===== src/rtl/lock_pkg.sv =====
// Shared types and constants for the combination-lock code sender.
package lock_pkg;

  localparam int NUM_DIGITS = 4;
  localparam int DIGIT_W    = 4;
  localparam int CODE_W     = NUM_DIGITS * DIGIT_W;
  localparam int TIMER_W    = 16;

  // Digit 0 sits in the LSBs, so this is presses 1,2,3,4 on buttons 0..3.
  localparam logic [CODE_W-1:0] LOCK_CODE = {4'd4, 4'd3, 4'd2, 4'd1};

  typedef enum logic [2:0] {
    ST_IDLE,
    ST_CLEAR,
    ST_SELECT,
    ST_PRESS,
    ST_GAP,
    ST_CHECK,
    ST_DONE
  } state_t;

  function automatic logic [DIGIT_W-1:0] code_digit(input logic [CODE_W-1:0] code,
                                                    input logic [1:0] idx);
    return code[idx*DIGIT_W +: DIGIT_W];
  endfunction

endpackage


===== src/rtl/lock_press_timer.sv =====
// Loadable down-counter that times both the CLEAR hold and the post-press gap.
module lock_press_timer #(
  parameter int W = 16
) (
  input  logic         clk,
  input  logic         reset,
  input  logic         load,
  input  logic [W-1:0] load_value,
  output logic         zero
);

  logic [W-1:0] count_reg;

  // Saturates at zero so an idle timer keeps reporting expiry.
  always_ff @(posedge clk) begin
    if (reset) begin
      count_reg <= '0;
    end else if (load) begin
      count_reg <= load_value;
    end else if (count_reg != '0) begin
      count_reg <= count_reg - 1'b1;
    end
  end

  assign zero = (count_reg == '0);

endmodule


===== src/rtl/lock_code_sender.sv =====
// Drives the lock's reset/numbers/try inputs to enter a 4-digit code, then reports lock_open.
import lock_pkg::*;

module lock_code_sender #(
  parameter int GAP_CYCLES   = 1,
  parameter int RESET_CYCLES = 1
) (
  input  logic                  clk,
  input  logic                  reset,
  input  logic                  start,
  input  logic [CODE_W-1:0]     code,
  input  logic                  lock_open,
  output logic                  lock_reset,
  output logic [NUM_DIGITS-1:0] numbers,
  output logic                  try,
  output logic                  busy,
  output logic                  done,
  output logic                  ok
);

  localparam logic [1:0]         LAST_DIGIT = 2'(NUM_DIGITS - 1);
  localparam logic [TIMER_W-1:0] GAP_LOAD   = TIMER_W'(GAP_CYCLES - 1);
  localparam logic [TIMER_W-1:0] CLEAR_LOAD = TIMER_W'(RESET_CYCLES - 1);

  state_t              state_reg, state_next;
  logic [1:0]          digit_reg, digit_next;
  logic [DIGIT_W-1:0]  press_reg, press_next;
  logic [CODE_W-1:0]   code_reg, code_next;
  logic                ok_reg, ok_next;
  logic                timer_load;
  logic [TIMER_W-1:0]  timer_value;
  logic                timer_zero;
  logic [DIGIT_W-1:0]  cur_digit;

  logic                  lock_reset_reg, try_reg, busy_reg, done_reg;
  logic [NUM_DIGITS-1:0] numbers_reg;

  lock_press_timer #(.W(TIMER_W)) u_timer (
    .clk        (clk),
    .reset      (reset),
    .load       (timer_load),
    .load_value (timer_value),
    .zero       (timer_zero)
  );

  assign cur_digit = code_digit(code_reg, digit_reg);

  always_comb begin
    state_next  = state_reg;
    digit_next  = digit_reg;
    press_next  = press_reg;
    code_next   = code_reg;
    ok_next     = ok_reg;
    timer_load  = 1'b0;
    timer_value = '0;
    case (state_reg)
      ST_IDLE: begin
        if (start) begin
          code_next   = code;
          digit_next  = '0;
          ok_next     = 1'b0;
          timer_load  = 1'b1;
          timer_value = CLEAR_LOAD;
          state_next  = ST_CLEAR;
        end
      end
      ST_CLEAR: begin
        if (timer_zero) state_next = ST_SELECT;
      end
      ST_SELECT: begin
        press_next = cur_digit;
        if (cur_digit != '0) begin
          state_next = ST_PRESS;
        end else if (digit_reg == LAST_DIGIT) begin
          state_next = ST_CHECK;
        end else begin
          digit_next = digit_reg + 2'd1;
        end
      end
      ST_PRESS: begin
        press_next  = press_reg - 1'b1;
        timer_load  = 1'b1;
        timer_value = GAP_LOAD;
        state_next  = ST_GAP;
      end
      ST_GAP: begin
        if (timer_zero) begin
          if (press_reg != '0) begin
            state_next = ST_PRESS;
          end else if (digit_reg == LAST_DIGIT) begin
            state_next = ST_CHECK;
          end else begin
            digit_next = digit_reg + 2'd1;
            state_next = ST_SELECT;
          end
        end
      end
      ST_CHECK: begin
        ok_next    = lock_open;
        state_next = ST_DONE;
      end
      ST_DONE:  state_next = ST_IDLE;
      default:  state_next = ST_IDLE;
    endcase
  end

  // Outputs are registered from the next state so they line up with the state they describe.
  always_ff @(posedge clk) begin
    if (reset) begin
      state_reg      <= ST_IDLE;
      digit_reg      <= '0;
      press_reg      <= '0;
      code_reg       <= '0;
      ok_reg         <= 1'b0;
      lock_reset_reg <= 1'b0;
      numbers_reg    <= '0;
      try_reg        <= 1'b0;
      busy_reg       <= 1'b0;
      done_reg       <= 1'b0;
    end else begin
      state_reg      <= state_next;
      digit_reg      <= digit_next;
      press_reg      <= press_next;
      code_reg       <= code_next;
      ok_reg         <= ok_next;
      lock_reset_reg <= (state_next == ST_CLEAR);
      numbers_reg    <= (state_next == ST_PRESS || state_next == ST_GAP)
                        ? (NUM_DIGITS'(1) << digit_next) : '0;
      try_reg        <= (state_next == ST_PRESS);
      busy_reg       <= (state_next != ST_IDLE);
      done_reg       <= (state_next == ST_DONE);
    end
  end

  assign lock_reset = lock_reset_reg;
  assign numbers    = numbers_reg;
  assign try        = try_reg;
  assign busy       = busy_reg;
  assign done       = done_reg;
  assign ok         = ok_reg;

endmodule


===== config.mk =====
export PLATFORM = ihp-sg13g2
export DESIGN_NAME = lock_code_sender
export DESIGN_NICKNAME = d
export VERILOG_FILES = /design/src/rtl/lock_pkg.sv /design/src/rtl/lock_press_timer.sv /design/src/rtl/lock_code_sender.sv
export SDC_FILE = /design/constraint.sdc
export NUM_CORES = 1
export LEC_CHECK = 0
export ABC_AREA = 0
export BUFFER_PORTS_ARGS = -buffer_cell sg13g2_buf_4
export CORE_AREA = 18 18 141 113
export DETAILED_ROUTE_END_ITERATION = 8
export DIE_AREA = 0 0 159 131
export PLACE_DENSITY = 0.69
export SLEW_MARGIN = 0
export SYNTH_ARGS = -nofsm -noshare
export SYNTH_HDL_FRONTEND = slang
export SYNTH_HIERARCHICAL = 1
export SYNTH_SLANG_ARGS = --single-unit

===== constraint.sdc =====
create_clock -name clk -period 2.3 [get_ports clk]
set_input_delay 0.46 -clock clk [delete_from_list [all_inputs] [get_ports clk]]
set_output_delay 0.46 -clock clk [all_outputs]
set_load 0.01 [all_outputs]

==> flow_summary.toml, run 1 <==
[critical_path]
cp_max_fo = 6
rrSetupSlack_ps = 490
cp_num_cells = 8
worstPathArrival_ps = 1930
timing_worst_setup_path_type = "flop to flop"
critPathMaxStageDelay_ps = 300
regToRegStartpoint = "u_timer/count_reg[0]$_SDFFE_PP0P_"
worstPathCellList = "nor4_2, nand3_1, nor2_1, nand3_1, a221oi_1, nand2b_2, a221oi_1, and2_1"
r2r_end = "numbers[2]$_SDFF_PP0_"
crit_path_end = "numbers[2]$_SDFF_PP0_"
crit_buf_inv = 0
cp-start-kind = "flop"
cp-startpoint = "u_timer/count_reg[0]$_SDFFE_PP0P_"
worst_ep_required_time_ps = 2420
critPathTopFamily = "simple AND/OR/NAND/NOR gates"
r2r_cells = 8
endpoint_kind = "flop"
critPathSlowestCell = "nand3_1"

[logic_synthesis]
synth_ff_type = "dfrbpq_1"
yosysSeqAreaShare_pct = 49.5
synthMostInstantiatedCell = "nand2_1"
synth_area_leaders = "dfrbpq_1 (50%), nand2_1 (8.1%), a21oi_1 (5.0%), nor2_1 (4.1%), o21ai_1 (3.7%)"
synthDominantCellAreaShare_pct = 49.5
avgSynthCellArea_um2 = 16.6
syn_area_um2 = 4950
synth_common_cells = "nand2_1 (55), dfrbpq_1 (50), nor2_1 (28)"
synth_warnings = 4
synth_cell_type_count = 38
synth_cells = 298
yosys.area.top_type = "dfrbpq_1"
synth-seq-cells = 50

[global_routing]
overflow = 0
first_global_vias = 2276
grt_pass1_wl_mm = 13.0
grt_max_degree = 9
antenna_found_initial = 0
track_usage_pct = 5.34

[placement]
hpwl_mm = 6.23
pre_cts_ws_ps = 505
postPlaceCellArea_um2 = 5700
numPortBuffers = 28
place.gp.congestion = 0.489

[sta]
min_period_ps = 1810
setup_viol = 0
period_share_pct = 78.8
clock-skew-final_ps = 5.28
setup_tns_ps = 0
final_max_slew_viol_count = 0
drv_fanout = 0
fmax_mhz = 552
fin_hold_ws_ps = 302
fin_ws_ps = 487
slew_headroom_pct = 80.3
worst_pin_slew_ps = 493
hold_viol_final = 0
rsz0062_at_grt = "no"

[final_layout]
fin_area_um2 = 5870
n_antenna_cell = 0
area_delta_synth_final_pct = 18.6
layout-drive-gt1-share_pct = 11.4
fin_nets = 421

[detailed_routing]
via_per_inst = 5.41
post-route-drc-count = 0
drt-initial-drc-count = 98
wl_per_cell_um = 19.3
first_pass_iters = 4
antenna_left = 0
vias = 2190
drt-total-wl_mm = 7.80

[clock_network]
cts_tree = "done"
postCtsResizedCells = 0
post-cts-setup-buffers = 0
htreeDepth = 3
cts_sinks = 50
clock_tree.buffer_depth = 2
cts-root-buf = "buf_4"
insertion_delay_ps = 240
clkTransAtPathRegs_ps = 50
cts-buffers-inserted = 9
hold_buffers = 0

[min_path]
hold_depth = 2
hold_class = "flop to flop"

[job]
max-cap-violations = 0

[floorplanning]
initial_core_util_pct = 44.5
die_h_um = 131
coreArea_um2 = 11100
io_pins = 29
die_w_um = 159
dieArea_um2 = 20800
taps = 0
rows = 24

[power]
finalPower_w = 0.00199
cellLeakagePower_nw = 348
ir_drop_mv = 7.86
powerDensity_nw_per_um2 = 340

[status]
status = "completed"
[kinds of logic after synthesis]
family	share of synthesized area (%)
mux	3.82
other cells	0.440
simple gates	25.0
compound gates	13.9
buf+inv	5.32
flops	49.5
xor+xnor	2.05
[cell usage in the layout, fill, tap and decap left out, types with 3 or more instances in the layout]
cell and n:
xnor2_1 4, a221oi_1 8, buf_1 17, nand2b_1 4, mux4_1 4, and2_1 5, inv_1 11, nand3_1 5
xor2_1 3, tielo 16, nor2_1 28, a22oi_1 7, nand2_1 55, a21oi_1 27, nor4_2 3, a21o_1 3
dfrbpq_1 50, o21ai_1 20, nor2b_1 14, buf_4 37, tiehi 50, nor3_1 14, nand3b_1 3
[metal layers]
metal	wire [um]	up-vias	track usage, %
Metal3	3570	32	8.92
Metal2	4110	943	12.9
Metal4	117	0	0
Metal5	0	-	0
Metal1	-	1215	-
[power breakdown]
| group | switching (W) | total, W | internal (W) |
|---|---|---|---|
| clock network | 0.000194 | 0.000346 | 0.000152 |
| logic | 0.000174 | 0.000316 | 0.000142 |
| registers | 0.0000463 | 0.00133 | 0.00128 |
[worst reg2reg max path, stage by stage (launching register included)]
cell and delay, ps:
dfrbpq_1 230, nor4_2 250, nand3_1 300, nor2_1 260, nand3_1 120, a221oi_1 170, nand2b_2 80, a221oi_1 170
and2_1 120
[layout make-up]
type / instances / area [um^2]
inverters: 6 / 34.5
repair buffers: 45 / 530
fillers: 651 / 5240
clock buffers: 9 / 131
multi-input cells: 223 / 2210
clock inverters: 6 / 32.7
flip-flops and latches: 50 / 2450
tie cells: 66 / 479
[worst min path at each step]
stage | startpoint | to | slack [ps]
after floorplan | code_reg[4]$_SDFFE_PP0P_ | code_reg[4]$_SDFFE_PP0P_ | 280
after global placement | code_reg[7]$_SDFFE_PP0P_ | code_reg[7]$_SDFFE_PP0P_ | 290
after detailed placement | code_reg[7]$_SDFFE_PP0P_ | code_reg[7]$_SDFFE_PP0P_ | 290
after CTS | code_reg[7]$_SDFFE_PP0P_ | code_reg[7]$_SDFFE_PP0P_ | 310
after global routing | code_reg[7]$_SDFFE_PP0P_ | code_reg[7]$_SDFFE_PP0P_ | 320
final | code_reg[9]$_SDFFE_PP0P_ | code_reg[9]$_SDFFE_PP0P_ | 300
[through the flow]
stage | utilization (%) | instances
after global placement | 51.4 | 390
final | 52.8 | 405
after global routing | 52.8 | 405
after CTS | 52.8 | 405
after floorplan | - | 361
after detailed placement | 51.4 | 390
Power figures use the tool's default switching activity.
==> run 2, diff against run 1 <==
ABC_AREA = 1   (was 0)
CORE_AREA = 18 18 142 115   (was 18 18 141 113)
DIE_AREA = 0 0 160 133   (was 0 0 159 131)
PLACE_DENSITY = 0.71   (was 0.69)
clock period = 1.57 ns   (was 2.3 ns; I/O delays follow)
==> run 2 against run 1 <==
The flow now finishes with violations (negative setup slack). Global-route usage rose by 0.73 points. Routed wire length rose by 13%. Cell area rose by 12%. Sequential cell count did not move. Worst hold slack got worse by 57 ps. Critical path type unchanged.
==> flow_summary.toml, run 2 <==
[critical_path]
timing_worst_setup_path_type = "flop to flop"
worst_ep_required_time_ps = 1680
crit_buf_inv = 1
worstPathArrival_ps = 2220
critPathMaxStageDelay_ps = 200
endpoint_kind = "flop"
critPathSlowestCell = "nand4_1"
crit_top_cell = "nor2_2"
critPathTopFamily = "simple AND/OR/NAND/NOR gates"
worstPathCellList = "nor2_2, nand4_1, nor3_2, nand4_1, nor3_2, nand4_1, nor2_2, nor2_2, nand2_1, and2_2, nand2_2, nor2_2, inv_2, nor3_2, nand2_1, nand2_2, nand2_2, nor2b_2"
cp_max_fo = 4
cp-start-kind = "flop"

[job]
max-cap-violations = 0

[sta]
fin_ws_ps = -535
slew_headroom_pct = 90.8
final_max_slew_viol_count = 0
period_share_pct = 134
rsz0062_at_grt = "yes"
hold_viol_final = 0
drv_fanout = 0
fin_hold_ws_ps = 246
worst_pin_slew_ps = 231
min_period_ps = 2100
clock-skew-final_ps = 6.59
setup_viol = 27
fmax_mhz = 475
setup_tns_ps = -5390

[logic_synthesis]
syn_area_um2 = 5090
synthMostInstantiatedCell = "a21oi_1"
synthDominantCellAreaShare_pct = 48.1
synth_cells = 357
synth_area_leaders = "dfrbpq_1 (48%), a21oi_1 (9.8%), nand2_1 (7.6%), inv_1 (4.8%), o21ai_1 (4.3%)"
avgSynthCellArea_um2 = 14.3
synth_cell_type_count = 30
synth_common_cells = "a21oi_1 (55), nand2_1 (53), dfrbpq_1 (50)"
synth_ff_type = "dfrbpq_1"
yosysSeqAreaShare_pct = 48.1
synth-seq-cells = 50
synth_warnings = 4
yosys.area.top_type = "dfrbpq_1"

[global_routing]
first_global_vias = 2655
grt_pass1_wl_mm = 15.0
grt_max_degree = 9
overflow = 0
track_usage_pct = 6.07
antenna_found_initial = 0

[floorplanning]
coreArea_um2 = 11700
initial_core_util_pct = 43.7
io_pins = 29
taps = 0
dieArea_um2 = 21300
die_w_um = 160
rows = 25
die_h_um = 133

[clock_network]
cts-root-buf = "buf_4"
insertion_delay_ps = 230
cts-buffers-inserted = 9
htreeDepth = 3
cts_tree = "done"
clkTransAtPathRegs_ps = 50
clock_tree.buffer_depth = 2
cts_sinks = 50

[placement]
place.gp.congestion = 0.475
hpwl_mm = 6.97
numPortBuffers = 28
dp_cells = 483
postPlaceCellArea_um2 = 6200
pre_cts_ws_ps = -401

[final_layout]
multi_input_area_um2 = 2330
fin_nets = 524
final_cell_mix = "inv_1 (50), tiehi (50), dfrbpq_1 (48)"
nFillCells = 684
instances_no_fill = 508
regArea_um2 = 2450
layout-drive-gt1-share_pct = 23.8
n_antenna_cell = 0
fin_area_um2 = 6560
area_delta_synth_final_pct = 28.9

[power]
switchingPower_w = 0.000891
ir_drop_mv = 7.49
switching_share_pct = 25.3
powerDensity_nw_per_um2 = 537
clkPwrFrac_pct = 14.2
seqPwrFrac_pct = 58.8
p_int_w = 0.00263
comb_power_share_pct = 27.0
cellLeakagePower_nw = 342

[detailed_routing]
first_pass_iters = 4
vias = 2519
drt-initial-drc-count = 135
wl_per_cell_um = 17.4
metal3_length_mm = 3.90
antenna_left = 0
wl_metal4_um = 78
post-route-drc-count = 0
via_per_inst = 4.96
drt-total-wl_mm = 8.83
wl_metal2_mm = 4.85

[status]
status = "finished, violations left"
violations = "negative setup slack"

[min_path]
hold_class = "input pin to flop"
==> run 2: changes by cell type in the layout (fill, tap and decap cells not counted), sizes merged, moves of 7 or more <==
| cell | before | now |
|---|---|---|
| inv | 12 | 55 |
| buf | 54 | 94 |
| a21oi | 28 | 59 |
| nor2 | 28 | 45 |
| nand2 | 55 | 67 |
| nor2b | 14 | 4 |
| nand3 | 5 | 13 |
| a221oi | 8 | 1 |
| a22oi | 7 | 0 |
==> run 2: area by class of cell <==
cell class	instances	area share, %
Timing Repair Buffer	85	13.0
Clock inverter	6	0.498
Inverter	49	4.37
Clock buffer	9	1.99
Sequential cell	50	37.4
Multi-Input combinational cell	243	35.5
Tie cell	66	7.30
==> run 2: path summary, 6_finish.rpt <==
path	to	depth (start not counted)	start	slack [ps]
max	numbers[0]$_SDFF_PP0_	18	u_timer/count_reg[1]$_SDFFE_PP0P_	-530
min	u_timer/count_reg[5]$_SDFFE_PP0P_	2	reset	250
max reg2reg	numbers[0]$_SDFF_PP0_	18	u_timer/count_reg[1]$_SDFFE_PP0P_	-530
min reg2reg	code_reg[1]$_SDFFE_PP0P_	2	code_reg[1]$_SDFFE_PP0P_	290
==> run 2: cells by family after synthesis <==
| kind of cell | synth area share, % |
|---|---|
| buf+inv | 8.20 |
| simple gates | 27.2 |
| other cells | 0.428 |
| flops | 48.1 |
| xor+xnor | 0.570 |
| compound gates | 15.5 |
==> run 2: per-layer routing <==
metal   GRT usage (%)  share of wire [%]
Metal5              0                  0
Metal2           14.9                 55
Metal4              0               0.88
Metal3           9.99                 44
==> run 2: timing repair <==
| action | in CTS | in global routing |
|---|---|---|
| hold buffers | 0 | 0 |
| endpoints found under the hold margin | 0 | 0 |
| setup endpoints to repair | 12 | 27 |
| pin swaps | 6 | 14 |
| resized for setup | 12 | 20 |
| setup buffers | 18 | 7 |
==> run 2: worst register-to-register path, stage by stage, from the launching register on <==
cell	delay, ps
dfrbpq_2	190
nor2_2	80
nand4_1	200
nor3_2	140
nand4_1	180
nor3_2	140
nand4_1	170
nor2_2	140
nor2_2	60
nand2_1	50
and2_2	110
nand2_2	50
nor2_2	90
inv_2	60
nor3_2	100
nand2_1	80
nand2_2	50
nand2_2	60
nor2b_2	50
==> run 2: through the flow <==
step / util (%) / total power (W)
final: 56.3 / 0.00352
after global routing: 56.3 / 0.00374
after CTS: 56.0 / 0.00352
after detailed placement: 53.2 / 0.00294
after global placement: 53.2 / 0.00291
after floorplan: - / 0.00266
==> run 2: power groups by stage <==
stage | sequential, W | clock (W) | combinational [W]
after floorplan | 0.00209 | 0 | 0.000577
after global placement | 0.00209 | 0 | 0.000824
after detailed placement | 0.00209 | 0 | 0.000844
after CTS | 0.00207 | 0.000527 | 0.000925
after global routing | 0.00208 | 0.000579 | 0.00108
final | 0.00207 | 0.000499 | 0.000952
==> run 3, diff against run 2 <==
CORE_AREA = 18 18 138 111   (was 18 18 142 115)
DIE_AREA = 0 0 156 129   (was 0 0 160 133)
PLACE_DENSITY = 0.72   (was 0.71)
SYNTH_HIERARCHICAL = default   (was 1)
==> run 3 against run 2 <==
The run now ends clean. Routed wire length down 8.8%. Final cell count down 10%. Register-to-register slack better by 640 ps. Non-clock buffer count down 17. Worst hold slack worse by 13 ps. Core utilization down 1.9 points. Synthesized area down 7.3%. Cell area down 10%. Power up 25%. Largest cell class unchanged. Highest routed layer unchanged.
==> flow_summary.toml, run 3 <==
[sta]
fin_ws_ps = 108
period_share_pct = 93.1
fin_hold_ws_ps = 233
drv_fanout = 0
min_period_ps = 1460
hold_viol_final = 0
slew_headroom_pct = 88.3
clock-skew-final_ps = 5.06
worst_pin_slew_ps = 293
setup_viol = 0
final_max_slew_viol_count = 0
fmax_mhz = 684

[detailed_routing]
antenna_left = 0
wl_per_cell_um = 17.6
wl_metal4_um = 168
post-route-drc-count = 0
first_pass_iters = 4
via_per_inst = 5.10
metal3_length_mm = 3.87
vias = 2329
drt-total-wl_mm = 8.05
wl_metal2_mm = 4.01
drt-initial-drc-count = 76
highest_layer = "Metal4"

[final_layout]
regArea_um2 = 2450
instances_no_fill = 457
fin_nets = 473
area_delta_synth_final_pct = 25.0
fin_area_um2 = 5900
n_antenna_cell = 0
final_cell_mix = "inv_1 (57), tiehi (50), nand2_1 (48), dfrbpq_1 (48), nor2_1 (42)"
nFillCells = 620
final_common_cell = "inv_1"
multi_input_area_um2 = 1900
layout-drive-gt1-share_pct = 14.7

[placement]
hpwl_mm = 6.42
numPortBuffers = 28
dp_cells = 435
place.gp.congestion = 0.516
postPlaceCellArea_um2 = 5640
pre_cts_ws_ps = 107

[global_routing]
first_global_vias = 2433
overflow = 0
track_usage_pct = 5.82
grt_max_degree = 9
grt_pass1_wl_mm = 13.2
antenna_found_initial = 0

[power]
powerDensity_nw_per_um2 = 747
p_int_w = 0.00306
clkPwrFrac_pct = 11.3
seqPwrFrac_pct = 53.0
switchingPower_w = 0.00135
switching_share_pct = 30.6
comb_power_share_pct = 35.7
ir_drop_mv = 12.1
finalPower_w = 0.00441
cellLeakagePower_nw = 333

[logic_synthesis]
yosysSeqAreaShare_pct = 51.9
synth_area_leaders = "dfrbpq_1 (52%), nand2_1 (7.5%), a21oi_1 (7.3%), nor2_1 (7.1%), inv_1 (6.1%)"
synth_warnings = 1
synth_cells = 333
yosys.area.top_type = "dfrbpq_1"
synth-seq-cells = 50
avgSynthCellArea_um2 = 14.2
synth_common_cells = "inv_1 (53), dfrbpq_1 (50), nand2_1 (49)"
synthMostInstantiatedCell = "inv_1"
synthDominantCellAreaShare_pct = 51.9
synth_ff_type = "dfrbpq_1"
syn_area_um2 = 4720
synth_cell_type_count = 24

[min_path]
hold_class = "input pin to flop"
hold_depth = 2

[clock_network]
clkTransAtPathRegs_ps = 50
cts_sinks = 50
htreeDepth = 3
clock_tree.buffer_depth = 2
cts-root-buf = "buf_4"
cts-buffers-inserted = 9
insertion_delay_ps = 230
cts_tree = "done"
hold_buffers = 0

[floorplanning]
taps = 0
coreArea_um2 = 10800
die_w_um = 156
die_h_um = 129
rows = 24
io_pins = 29
initial_core_util_pct = 43.5
dieArea_um2 = 20100

[status]
status = "completed"

[critical_path]
worstPathArrival_ps = 1570
worst_ep_required_time_ps = 1680
cp-start-kind = "flop"
cp_max_fo = 8
r2r_cells = 13
timing_worst_setup_path_type = "flop to flop"
endpoint_kind = "flop"

[job]
max-cap-violations = 0
[run 3: cell families after synthesis]
| group | count (synthesis) | synth area share [%] |
|---|---|---|
| and+or+nand+nor | 148 | 25.5 |
| other | 1 | 0.154 |
| buffers and inverters | 63 | 8.15 |
| DFF | 50 | 51.9 |
| xor gates and xnor gates | 2 | 0.615 |
| AOI/OAI and AO/OA | 69 | 13.7 |
[run 3: through the flow]
stage,TNS [ps],utilization (%)
CTS,0,53.5
global route,-71.3,54.4
floorplan,0,-
finish,0,54.4
detailed placement,0,52.0
global placement,0,52.0
[run 3: layout make-up]
type | count | share of cell area, %
Sequential cell | 50 | 41.6
Clock buffer | 9 | 2.21
Clock inverter | 6 | 0.554
Tie cell | 50 | 6.15
Timing Repair Buffer | 68 | 12.1
Inverter | 55 | 5.20
Multi-Input combinational cell | 219 | 32.3
[run 3: timing repair]
action	in CTS	in global routing
gates resized for setup	0	15
setup buffers	0	7
hold endpoints to repair	0	0
endpoints found under the setup margin	0	8
[run 3: final timing paths]
check	from	to	slack (ps)
worst max-delay path	digit_reg[0]$_SDFF_PP0_	numbers[0]$_SDFF_PP0_	110
worst min-delay path	reset	state_reg[1]$_SDFF_PP0_	230
worst max register to register	digit_reg[0]$_SDFF_PP0_	numbers[0]$_SDFF_PP0_	110
worst min register to register	u_timer.count_reg[0]$_SDFFE_PP0P_	u_timer.count_reg[0]$_SDFFE_PP0P_	290
[run 3: critical path, cell delays in order (launching register included)]
cell	delay, ps
dfrbpq_1	210
buf_4	110
nand3_1	50
nand2_1	80
inv_1	40
nand2_1	70
nor2_2	80
nand3_1	150
nand2_1	60
nand2_1	90
o21ai_1	150
nand2_2	80
inv_1	70
nor2b_1	100
[run 3: power by group through the flow]
stage	logic (W)	registers [W]	clock network, W
3_3_place_gp	0.00140	0.00235	0
6_report	0.00157	0.00234	0.000498
5_1_grt	0.00178	0.00236	0.000570
2_1_floorplan	0.00102	0.00232	0
4_1_cts	0.00145	0.00233	0.000524
3_5_place_dp	0.00144	0.00236	0
[run 3: layer usage]
layer | vias up | GRT usage, %
Metal3 | 36 | 10.6
Metal1 | 1291 | -
Metal4 | 0 | 0
Metal5 | - | 0
Metal2 | 1002 | 12.9
